**config.mk**
```make
export PLATFORM = asap7
export DESIGN_NAME = ara_req_bcast
export DESIGN_NICKNAME = d
export VERILOG_FILES = /design/src/rtl/ara_req_bcast.sv
export SDC_FILE = /design/constraint.sdc
export NUM_CORES = 1
export LEC_CHECK = 0
export BUFFER_PORTS_ARGS = -buffer_cell BUFx2_ASAP7_75t_R
export CAP_MARGIN = 20
export CORE_AREA = 1 1 58.8 59
export CORNER = BC
export DETAILED_ROUTE_END_ITERATION = 16
export DIE_AREA = 0 0 59.8 60
export GPL_ROUTABILITY_DRIVEN = 0
export PLACE_DENSITY = 0.3
export SLEW_MARGIN = 25
export SYNTH_ARGS = -nofsm -noshare
export SYNTH_HDL_FRONTEND = slang
export SYNTH_SLANG_ARGS = --single-unit
```
**constraint.sdc**
```tcl
# times in ps, capacitances in fF
create_clock -name clk_i -period 1965 [get_ports clk_i]
set_clock_uncertainty 10 [all_clocks]
set_input_delay 294.75 -clock clk_i [delete_from_list [all_inputs] [get_ports clk_i]]
set_output_delay 294.75 -clock clk_i [all_outputs]
set_load 0.5 [all_outputs]
```
**src/rtl/ara_req_bcast.sv**
```systemverilog
// rtl/ara_req_bcast.sv - fork CVA6 accelerator requests to NrClusters Ara clusters and join responses
// Optional ARA_BCAST_MISMATCH_EN adds a sticky trans_id mismatch flag (mismatch_o).
package ara_bcast_pkg;
    typedef struct packed {
        logic        valid;
        logic [5:0]  cause;
        logic [31:0] tval;
    } exception_t;

    typedef struct packed {
        logic        req_valid;
        logic        resp_ready;
        logic [31:0] insn;
        logic [63:0] rs1;
        logic [63:0] rs2;
        logic [2:0]  frm;
        logic [2:0]  trans_id;
        logic        store_pending;
        logic        acc_cons_en;
        logic        inval_ready;
    } accelerator_req_t;

    typedef struct packed {
        logic        req_ready;
        logic        resp_valid;
        logic [63:0] result;
        logic [2:0]  trans_id;
        exception_t  exception;
        logic [4:0]  fflags;
        logic        fflags_valid;
        logic        store_pending;
        logic        store_complete;
        logic        load_complete;
        logic        inval_valid;
        logic [63:0] inval_addr;
    } accelerator_resp_t;
endpackage

module ara_req_bcast
    import ara_bcast_pkg::*;
#(
    parameter int unsigned NrClusters = 4,
    parameter int unsigned CntWidth   = 4
) (
    input  logic                               clk_i,
    input  logic                               rst_i,
    input  accelerator_req_t                   acc_req_i,
    output accelerator_resp_t                  acc_resp_o,
    output accelerator_req_t  [NrClusters-1:0] acc_req_o,
    input  accelerator_resp_t [NrClusters-1:0] acc_resp_i
`ifdef ARA_BCAST_MISMATCH_EN
    ,
    output logic                               mismatch_o
`endif
);

    localparam int unsigned IdxWidth = (NrClusters > 1) ? $clog2(NrClusters) : 1;

    typedef struct packed {
        logic [63:0] result;
        logic [2:0]  trans_id;
        exception_t  exception;
        logic [4:0]  fflags;
        logic        fflags_valid;
    } rdata_t;

    logic [NrClusters-1:0]                sent_q, ready_c, fork_hs, sp_c;
    logic [NrClusters-1:0]                rvalid_q;
    rdata_t [NrClusters-1:0]              rdata_q;
    logic [NrClusters-1:0][CntWidth-1:0]  ld_cnt_q, st_cnt_q;
    logic                                 store_pending_q, lock_q;
    logic [IdxWidth-1:0]                  gnt_q, gnt;
    logic                                 req_hs, resp_hs, ld_fire, st_fire;

    // Fixed-priority invalidation arbiter; a pending grant is held until CVA6 accepts it.
    always_comb begin
        gnt = '0;
        if (lock_q) begin
            gnt = gnt_q;
        end else begin
            for (int c = int'(NrClusters) - 1; c >= 0; c--) begin
                if (acc_resp_i[c].inval_valid) gnt = IdxWidth'(c);
            end
        end
    end

    always_comb begin
        ld_fire = 1'b1;
        st_fire = 1'b1;
        for (int c = 0; c < NrClusters; c++) begin
            ready_c[c]                = acc_resp_i[c].req_ready;
            sp_c[c]                   = acc_resp_i[c].store_pending;
            acc_req_o[c]              = acc_req_i;
            acc_req_o[c].req_valid    = acc_req_i.req_valid & ~sent_q[c];
            acc_req_o[c].resp_ready   = ~rvalid_q[c];
            acc_req_o[c].inval_ready  = acc_req_i.inval_ready & (gnt == IdxWidth'(c));
            fork_hs[c]                = acc_req_o[c].req_valid & acc_resp_i[c].req_ready;
            if (ld_cnt_q[c] == '0) ld_fire = 1'b0;
            if (st_cnt_q[c] == '0) st_fire = 1'b0;
        end
    end

    always_comb begin
        acc_resp_o                = '0;
        acc_resp_o.req_ready      = &(sent_q | ready_c);
        acc_resp_o.resp_valid     = &rvalid_q;
        acc_resp_o.result         = rdata_q[0].result;
        acc_resp_o.trans_id       = rdata_q[0].trans_id;
        acc_resp_o.exception      = rdata_q[0].exception;
        for (int c = int'(NrClusters) - 1; c >= 0; c--) begin
            if (rdata_q[c].exception.valid) acc_resp_o.exception = rdata_q[c].exception;
        end
        for (int c = 0; c < NrClusters; c++) begin
            acc_resp_o.fflags       = acc_resp_o.fflags | rdata_q[c].fflags;
            acc_resp_o.fflags_valid = acc_resp_o.fflags_valid | rdata_q[c].fflags_valid;
        end
        acc_resp_o.store_pending  = store_pending_q;
        acc_resp_o.load_complete  = ld_fire;
        acc_resp_o.store_complete = st_fire;
        acc_resp_o.inval_valid    = acc_resp_i[gnt].inval_valid;
        acc_resp_o.inval_addr     = acc_resp_i[gnt].inval_addr;
    end

    assign req_hs  = acc_req_i.req_valid & acc_resp_o.req_ready;
    assign resp_hs = acc_req_i.resp_ready & acc_resp_o.resp_valid;

    always_ff @(posedge clk_i or posedge rst_i) begin
        if (rst_i) begin
            sent_q          <= '0;
            rvalid_q        <= '0;
            rdata_q         <= '0;
            ld_cnt_q        <= '0;
            st_cnt_q        <= '0;
            store_pending_q <= 1'b0;
            lock_q          <= 1'b0;
            gnt_q           <= '0;
        end else begin
            sent_q <= req_hs ? '0 : (sent_q | fork_hs);
            for (int c = 0; c < NrClusters; c++) begin
                if (resp_hs) begin
                    rvalid_q[c] <= 1'b0;
                end else if (acc_resp_i[c].resp_valid && !rvalid_q[c]) begin
                    rvalid_q[c] <= 1'b1;
                    rdata_q[c]  <= '{result:       acc_resp_i[c].result,
                                     trans_id:     acc_resp_i[c].trans_id,
                                     exception:    acc_resp_i[c].exception,
                                     fflags:       acc_resp_i[c].fflags,
                                     fflags_valid: acc_resp_i[c].fflags_valid};
                end
                ld_cnt_q[c] <= ld_cnt_q[c] + CntWidth'(acc_resp_i[c].load_complete)
                               - CntWidth'(ld_fire);
                st_cnt_q[c] <= st_cnt_q[c] + CntWidth'(acc_resp_i[c].store_complete)
                               - CntWidth'(st_fire);
            end
            store_pending_q <= |sp_c;
            lock_q          <= acc_resp_o.inval_valid & ~acc_req_i.inval_ready;
            gnt_q           <= gnt;
        end
    end

`ifdef ARA_BCAST_MISMATCH_EN
    logic mismatch_q;
    always_ff @(posedge clk_i or posedge rst_i) begin
        if (rst_i) begin
            mismatch_q <= 1'b0;
        end else if (resp_hs) begin
            for (int c = 1; c < NrClusters; c++) begin
                if (rdata_q[c].trans_id != rdata_q[0].trans_id) mismatch_q <= 1'b1;
            end
        end
    end
    assign mismatch_o = mismatch_q;
`endif

`ifndef SYNTHESIS
    // Completion counters are sized so that saturation means the clusters have drifted apart.
    always_ff @(posedge clk_i) begin
        if (!rst_i) begin
            for (int c = 0; c < NrClusters; c++) begin
                assert (!(acc_resp_i[c].load_complete && !ld_fire && ld_cnt_q[c] == '1));
                assert (!(acc_resp_i[c].store_complete && !st_fire && st_cnt_q[c] == '1));
            end
        end
    end
`endif

endmodule

```
==> impl_metrics.yaml, run 1 <==
layout:
  drive_above_1_share_pct: 47.2
  finalCoreUtilization_pct: 9.93
  antenna_cells: 0
  layout.nets: 3488
  syn2layout_area_growth_pct: 13.3
grt:
  grt_pass1_wl_um: 20700
  grt_pass1_vias: 19585
  grt-ovfl-total: 0
  grt_usage_pct: 5.37
  grt_max_degree: 78
hold_path:
  hold_class: "flip-flop to flip-flop"
setup_path:
  endpoint_kind: "output port"
  cpMostUsedCell: "BUFx2"
  max_stage_delay_ps: 109
  crit_buf_inv: 4
  crit_path_start_kind: "primary input"
  crit_type: "primary input to output port"
  path_cells: "BUFx2 > INVx1 > AO211x2 > NAND2x2 > BUFx3 > AO21x1 > OA22x2 > BUFx2"
  slowest_stage: "NAND2x2"
  critPathArrivalTime_ps: 701
  cp_top_family: "compound AO/OA/AOI/OAI gates"
  cp_max_fo: 76
  crit_required_ps: 1660
sta:
  hold_viol: 0
  hold_slack_ps: 29.9
  slew_headroom_pct: 33.4
  period_share_pct: 51.2
  worst_slew_pin_slew_ps: 213
  finalSetupViolations: 0
  rsz0062_at_grt: "false"
  drv_slew: 0
  finalSetupTns_ps: 0
  fin_crit_ps: 1006
  max_freq_ghz: 0.994
placement:
  place_hpwl_um: 14100
  io_buffers: 725
detailed_routing:
  wl_um: 17000
  m3_length_um: 5690
  drtAntennaViolNets: 0
  vias: 22420
  drtPass1Iterations: 4
  drt_iter0_drc: 431
  wire_per_inst_um: 5.24
  m2Wirelength_um: 6620
  drc_errors: 0
  drt-vias-per-instance: 6.93
  dr_wl_m4_um: 3110
  topRoutingLayerUsed: "M7"
synthesis:
  synth_cell_type_count: 35
  synth-seq-area-share_pct: 37.7
  async_reset_ff_share_pct: 100
  synth.avg_cell_area_um2: 0.123
  netlist_instances: 2380
  synthFlopType: "DFFASRHQNx1"
  syn_area_um2: 292
  yosys_warnings: 1
  synth_seq_cells: 291
power_and_ir_drop:
  p_switching_uw: 524
  powerDensity_nw_per_um2: 4410
  power_leakage_uw: 0.169
  peakVddDrop_v: 0.000908
  intPower_uw: 936
  combPwrFrac_pct: 48.2
  pwr-share-clk_pct: 18.4
  p_seq_share_pct: 33.4
  sw_frac_of_total_pct: 35.9
floorplanning:
  start_util_pct: 8.76
  dieArea_um2: 3590
  core-area_um2: 3340
  io_pins: 1767
  fp.dieH_um: 60
  die_w_um: 59.8
  rows: 214
clocking:
  cts_buffers: 22
  cts_tree: "built"
  root_buffer: "BUFx16f"
  path_clk_slew_ps: 13
  cts_resized: 0
  postCtsHoldBufs: 0
  clk_latency_ps: 82
  post-cts-setup-buffers: 0
  clockBufferDepth: 3
  cts.htree.levels: 1
  cts.sinks: 291
flow_run:
  cap_violations: 0
status:
  status: "finished clean"
-- layout make-up --
class / instances / area [um^2]
fillers: 12905 / 3000
repair buffers: 760 / 59.2
tie cells: 291 / 12.7
multi-input cells: 1090 / 113
inverters: 123 / 5.45
clock inverters: 10 / 2.08
flip-flops and latches: 291 / 110
clock buffers: 28 / 10.2
well taps: 644 / 18.8
-- cells in the final DEF, fill, tap and decap left out, types with 38 or more instances in the layout --
master	instances
DFFASRHQNx1	291
OA211x2	38
OA22x2	64
AOI21x1	42
AO21x1	131
NAND2x1	260
AND3x1	137
INVx1	119
OA21x2	259
TIEHIx1	291
BUFx2	727
-- through the flow --
| stage | power (uW) | instances | setup slack [ps] | cell area (um^2) |
|---|---|---|---|---|
| floorplan | 1050 | 2670 | 1105 | 305 |
| global placement | 1210 | 3185 | 943 | 315 |
| finish | 1460 | 3237 | 959 | 331 |
| detailed placement | 1210 | 3189 | 945 | 316 |
| global route | 1530 | 3237 | 943 | 331 |
| CTS | 1480 | 3227 | 944 | 328 |
-- power groups by stage --
stage	Clock, uW	Combinational, uW	Sequential (uW)
finish	269	704	487
global route	287	750	495
CTS	281	715	489
detailed placement	0	713	493
global placement	0	713	494
floorplan	0	560	487
-- final timing paths --
check	startpoint	to	slack [ps]	cells after the start
worst max register to register	lock_q	gnt_q[0]	1545	5
worst min register to register	st_cnt_q[11]	st_cnt_q[11]	30	1
max in group asynchronous	rst_i	rdata_q[155]	1579	5
worst min-delay path	st_cnt_q[11]	st_cnt_q[11]	30	1
min in group asynchronous	rst_i	rvalid_q[1]	211	2
worst max-delay path	acc_resp_i[428]	acc_resp_o[38]	959	8
-- Yosys cell counts, types with 2 or more instances --
| cell type | number | share of area (%) |
|---|---|---|
| OA22x2 | 64 | 3.2 |
| OA211x2 | 38 | 1.5 |
| AO221x1 | 36 | 1.8 |
| AND4x1 | 15 | 0.52 |
| NOR2x1 | 9 | 0.27 |
| OR5x1 | 5 | 0.20 |
| OR2x2 | 4 | 0.12 |
| INVx1 | 120 | 1.8 |
| FAx1 | 8 | 0.56 |
| XOR2x2 | 5 | 0.27 |
| AND3x1 | 137 | 4.1 |
| NAND2x1 | 264 | 7.9 |
| XNOR2x2 | 31 | 1.7 |
| OR3x1 | 2 | 0.060 |
| AO21x1 | 131 | 3.9 |
| OR4x1 | 14 | 0.49 |
| BUFx2 | 868 | 22 |
| INVx2 | 3 | 0.060 |
| AOI21x1 | 42 | 1.7 |
| BUFx3 | 2 | 0.060 |
| BUFx6f | 4 | 0.20 |
| OAI21x1 | 4 | 0.16 |
| OA21x2 | 259 | 9.0 |
| XOR2x1 | 2 | 0.12 |
| AO211x2 | 2 | 0.16 |
| AND2x2 | 12 | 0.36 |
| DFFASRHQNx1 | 291 | 38 |
-- flip-flops by register name (all words and copies together) (netlist names), 2 cells and up --
name	cells
rdata_q	180
acc_resp_o	67
ld_cnt_q	16
st_cnt_q	16
rvalid_q	4
sent_q	4
gnt_q	2
-- logic make-up (layout without fill, tap and decap cells) --
family                     after synthesis  count (layout)  synth area share (%)
xor gates and xnor gates                39              39                  2.15
AOI/OAI and AO/OA                      579             579                  21.6
buffers and inverters                  998             921                  23.8
other                                    1             291                0.0150
adders and majority gates                8               8                 0.559
and+or+nand+nor                        464             464                  14.1
DFF                                    291             291                  37.7
-- metal layers --
| metal | vias up | GRT usage (%) |
|---|---|---|
| M7 | - | 0 |
| M6 | 24 | 0.676 |
| M5 | 398 | 2.29 |
| M4 | 976 | 4.96 |
| M3 | 1588 | 7.80 |
| M2 | 12225 | 11.7 |
| M1 | 7209 | - |
(Power assumes the default switching activity.)
==> inputs of run 2 (changes only) <==
- CORE_AREA: 1 1 58.8 59 -> 1 1 60.2 60.4
- DIE_AREA: 0 0 59.8 60 -> 0 0 61.2 61.4
- clock period: 1965 -> 900 ps (I/O delays scaled with it)
==> run 2 against run 1 <==
Compared with the run above:
- first-iteration DRC count down 7.2%
- worst hold slack better by 0.39 ps
- via count down 1.5%
- non-clock buffer count down 9
- sequential power up 120%
- utilization down 0.52 points
- count of clock-buffer cells in the layout down 1
- combinational power up 110%
- clock power up 120%
- cell area down 0.63%
- power up 120%
- setup slack worse by 720 ps
==> impl_metrics.yaml, run 2 (synthesis results as in run 1) <==
layout:
  drive_above_1_share_pct: 47.0
  syn2layout_area_growth_pct: 12.6
  antenna_cells: 0
  regMostFlops: "rdata_q"
  fin_area_um2: 329
  largest_register_ffs: 180
  layout_commonest_cell: "BUFx2"
  nFillCells: 13336
  layout.nets: 3479
  mostFrequentLayoutCells: "BUFx2, DFFASRHQNx1, TIEHIx1"
sta:
  worst_slew_pin_slew_ps: 223
  hold_viol: 0
  finalSetupTns_ps: 0
  rsz0062_at_grt: "false"
  max_freq_ghz: 1.52
  slew_headroom_pct: 30.2
  fin_crit_ps: 658
  drv_slew: 0
  period_share_pct: 73.1
  finalSetupViolations: 0
clocking:
  cts_tree: "built"
  cts.htree.levels: 1
  cts_buffers: 22
  cts.sinks: 291
  clockBufferDepth: 3
  path_clk_slew_ps: 12
  post-cts-setup-buffers: 0
  root_buffer: "BUFx16f"
  cts_resized: 0
  postCtsHoldBufs: 0
  clk_latency_ps: 75
floorplanning:
  die_w_um: 61.2
  core-area_um2: 3500
  start_util_pct: 8.36
  rows: 219
  io_pins: 1767
  dieArea_um2: 3760
  fp.dieH_um: 61.4
detailed_routing:
  wl_um: 16500
  drtAntennaViolNets: 0
  vias: 22078
  drt_iter0_drc: 400
  drt-vias-per-instance: 6.81
  drc_errors: 0
  drtPass1Iterations: 6
  wire_per_inst_um: 5.10
grt:
  grt_pass1_wl_um: 20400
  busiest_layer: "M2"
  grtUsagem3_pct: 7.49
  grt_use_m4_pct: 4.52
  grt_pass1_vias: 19564
  grt-ovfl-total: 0
  grt_usage_pct: 5.01
  grt_max_degree: 114
  grtUsagem2_pct: 10.7
setup_path:
  critPathArrivalTime_ps: 513
  crit_required_ps: 755
  rr_worst_depth: 5
  endpoint_kind: "output port"
  crit_type: "primary input to output port"
  crit_path_start_kind: "primary input"
  critPathCapture: "acc_resp_o[46]"
  ff2ff_setup_slack_ps: 511
  cp_max_fo: 68
  reg2reg_from: "lock_q"
  crit_start: "acc_resp_i[64]"
  r2r-end: "gnt_q[0]"
power_and_ir_drop:
  total_power_uw: 3160
  powerDensity_nw_per_um2: 9590
  power_leakage_uw: 0.165
  peakVddDrop_v: 0.00231
placement:
  place_hpwl_um: 13700
  placed_area_um2: 316
  io_buffers: 725
hold_path:
  hold_class: "flip-flop to flip-flop"
status:
  status: "finished clean"
flow_run:
  cap_violations: 0
-- run 2: cell count changes in the layout (fill, tap and decap cells not counted), sizes merged --
cell | previous run | this run
INV | 129 | 130
CKINVDC | 4 | 5
BUF | 788 | 778
-- run 2: critical path, cell delays in order --
cell and delay (ps):
BUFx2 13, INVx1 9, AO21x2 73, NAND2x2 125, BUFx3 54, AO21x1 22
OA22x2 18, BUFx2 23
-- run 2: per-layer routing --
| layer | wire [um] | up-vias |
|---|---|---|
| M7 | 17 | - |
| M6 | 265 | 32 |
| M5 | 1240 | 451 |
| M4 | 2900 | 860 |
| M3 | 5750 | 1435 |
| M2 | 6370 | 12107 |
| M1 | - | 7193 |
-- run 2: per-stage QoR --
stage	setup WS (ps)	util, %	hold slack (ps)	cells
2_1_floorplan	200	-	27.7	2670
4_1_cts	237	9.40	29.6	3242
6_report	242	9.42	30.3	3244
3_3_place_gp	255	9.02	29.1	3201
5_1_grt	213	9.42	31.3	3244
3_5_place_dp	251	9.04	28.9	3203
-- run 2: cell type report --
class | count | area (um^2) | area share [%]
repair buffers | 751 | 56.3 | 17.1
clock buffers | 27 | 10.1 | 3.06
inverters | 123 | 5.45 | 1.66
flip-flops and latches | 291 | 110 | 33.5
clock inverters | 12 | 2.57 | 0.779
multi-input cells | 1090 | 113 | 34.2
well taps | 659 | 19.2 | 5.84
tie cells | 291 | 12.7 | 3.87
-- run 2: where the power goes --
part / leakage (uW) / total, uW / internal, uW / switching (uW)
clock: 0.0117 / 586 / 351 / 236
sequential: 0.0358 / 1060 / 867 / 195
combinational: 0.118 / 1510 / 811 / 698
total: 0.165 / 3160 / 2030 / 1130
-- run 2: how the worst min path moves through the flow --
stage	slack, ps	end	cells past startpoint	start
CTS	30	st_cnt_q[11]	1	st_cnt_q[11]
global placement	29	st_cnt_q[11]	1	st_cnt_q[11]
global route	31	st_cnt_q[11]	1	st_cnt_q[11]
finish	30	st_cnt_q[11]	1	st_cnt_q[11]
floorplan	28	st_cnt_q[11]	1	st_cnt_q[11]
detailed placement	29	st_cnt_q[11]	1	st_cnt_q[11]
==> inputs of run 3 (changes only) <==
- CORE_AREA: 1 1 60.2 60.4 -> 1 1 59.1 59.3
- DIE_AREA: 0 0 61.2 61.4 -> 0 0 60.1 60.3
- clock period: 900 -> 620 ps (I/O delays scaled with it)
==> run 3 against run 2 <==
Compared with the run above:
- setup slack got worse by 92 ps
- sequential power grew 46%
- global-route usage up 0.23 points
- cell count grew 0.49%
- clock power increased by 48%
- critical path depth fell by 1
- worst hold slack got worse by 12 ps
- die area shrank 3.6%
- combinational power rose by 48%
- routed wire length grew 0.82%
- highest routed layer unchanged
==> impl_metrics.yaml, run 3 (synthesis results as in run 1) <==
placement:
  placed_area_um2: 316
  io_buffers: 725
  place_hpwl_um: 13700
layout:
  drive_above_1_share_pct: 47.6
  mostFrequentLayoutCells: "BUFx2, DFFASRHQNx1, TIEHIx1"
  layout.nets: 3506
  layout_commonest_cell: "BUFx2"
  finalCoreUtilization_pct: 9.85
  fin_area_um2: 332
  syn2layout_area_growth_pct: 13.5
  antenna_cells: 0
  largest_register_ffs: 180
  regMostFlops: "rdata_q"
sta:
  finalSetupViolations: 0
  worst_slew_pin_slew_ps: 231
  period_share_pct: 75.8
  hold_slack_ps: 18.7
  hold_viol: 0
  finalSetupTns_ps: 0
  drv_slew: 0
  slew_headroom_pct: 27.8
  rsz0062_at_grt: "false"
  fin_crit_ps: 470
  max_freq_ghz: 2.13
grt:
  grt_pass1_vias: 19600
  grt_usage_pct: 5.24
  grt_max_degree: 132
  grt-ovfl-total: 0
  grt_pass1_wl_um: 20600
setup_path:
  rr_worst_depth: 3
  ff2ff_setup_slack_ps: 336
  path_cells: "NOR2x1 > AO21x2 > NAND2x2 > BUFx6f > AO21x1 > OA22x2 > BUFx2"
  reg2reg_from: "rvalid_q[1]"
  crit_type: "flip-flop to output port"
  max_stage_delay_ps: 57
  r2r-end: "rdata_q[142]"
  slowest_stage: "DFFASRHQNx1"
  crit_required_ps: 517
  endpoint_kind: "output port"
  critPathArrivalTime_ps: 367
  cp_max_fo: 131
  crit_path_start_kind: "flip-flop"
clocking:
  clockBufferDepth: 3
  postCtsHoldBufs: 25
  cts_resized: 0
  root_buffer: "BUFx16f"
  cts.sinks: 291
  post-cts-setup-buffers: 0
  cts_tree: "built"
  cts.htree.levels: 1
  path_clk_slew_ps: 15
  cts_buffers: 22
  clk_latency_ps: 76
floorplanning:
  start_util_pct: 8.67
  fp.dieH_um: 60.3
  rows: 215
  core-area_um2: 3370
  die_w_um: 60.1
  io_pins: 1767
  dieArea_um2: 3620
detailed_routing:
  wire_per_inst_um: 5.12
  wl_um: 16700
  drt-vias-per-instance: 6.88
  vias: 22429
  drc_errors: 0
  drtAntennaViolNets: 0
  drt_iter0_drc: 380
  drtPass1Iterations: 5
flow_run:
  cap_violations: 0
power_and_ir_drop:
  p_seq_share_pct: 33.3
  powerDensity_nw_per_um2: 14000
  sw_frac_of_total_pct: 35.9
  combPwrFrac_pct: 48.0
  p_switching_uw: 1670
  peakVddDrop_v: 0.00381
  power_leakage_uw: 0.168
  pwr-share-clk_pct: 18.7
  intPower_uw: 2970
hold_path:
  hold_end: "rdata_q[16]"
  hold_class: "primary input to flip-flop"
  min_from: "acc_resp_i[84]"
  holdPathStages: 2
status:
  status: "finished clean"
run 3: changes by cell type in the layout (fill, tap and decap cells not counted):
cell and change:
CKINVDCx8 +2, INVx3 -3, BUFx3 -6, INVx6 +1
BUFx12 +2, BUFx6f +7, BUFx16f +1, INVx5 -1
CKINVDCx11 -1, CKINVDCx5p33 -1, BUFx2 +27
run 3: layout make-up:
class | instances | area [um^2]
fillers | 12935 | 3040
multi-input cells | 1090 | 113
flip-flops and latches | 291 | 110
repair buffers | 778 | 58.9
well taps | 647 | 18.9
tie cells | 291 | 12.7
clock buffers | 31 | 10.7
inverters | 123 | 5.50
clock inverters | 9 | 2.26
run 3: critical path: cells and delay by family (launching register included):
family | cells | cell delay, ps
AO/OA/AOI/OAI | 3 | 81
AND/OR/NAND/NOR | 2 | 29
flip-flops | 1 | 57
buffers and inverters | 2 | 54
run 3: worst max-delay path by stage:
stage               slack [ps]            start  cells past startpoint         endpoint
floorplan                  243            rst_i                      1  acc_resp_o[113]
global placement           185  acc_resp_i[246]                      8    acc_resp_o[3]
detailed placement         184  acc_resp_i[246]                      8    acc_resp_o[3]
CTS                        142           lock_q                      6    acc_resp_o[3]
global route               137     rdata_q[156]                      7  acc_resp_o[104]
finish                     150           lock_q                      7   acc_resp_o[63]
run 3: metrics by stage:
step,setup WS [ps],instances,power [uW]
floorplan,243,2670,3310
global placement,185,3190,3850
CTS,142,3255,4740
finish,150,3260,4640
global route,137,3260,4880
detailed placement,184,3190,3840
run 3: per-layer routing:
layer / GRT usage, % / wire length [um] / up-vias
M7: 0.0258 / 12 / -
M6: 0.754 / 239 / 28
M5: 1.56 / 971 / 423
M4: 4.57 / 2850 / 904
M3: 7.79 / 5780 / 1450
M2: 11.9 / 6830 / 12375
M1: - / - / 7249
run 3: power by group through the flow:
stage               sequential (uW)  clock, uW  combinational (uW)
global placement               1570          0                2280
global route                   1570        926                2380
finish                         1550        869                2230
CTS                            1550        903                2290
floorplan                      1530          0                1780
detailed placement             1570          0                2280
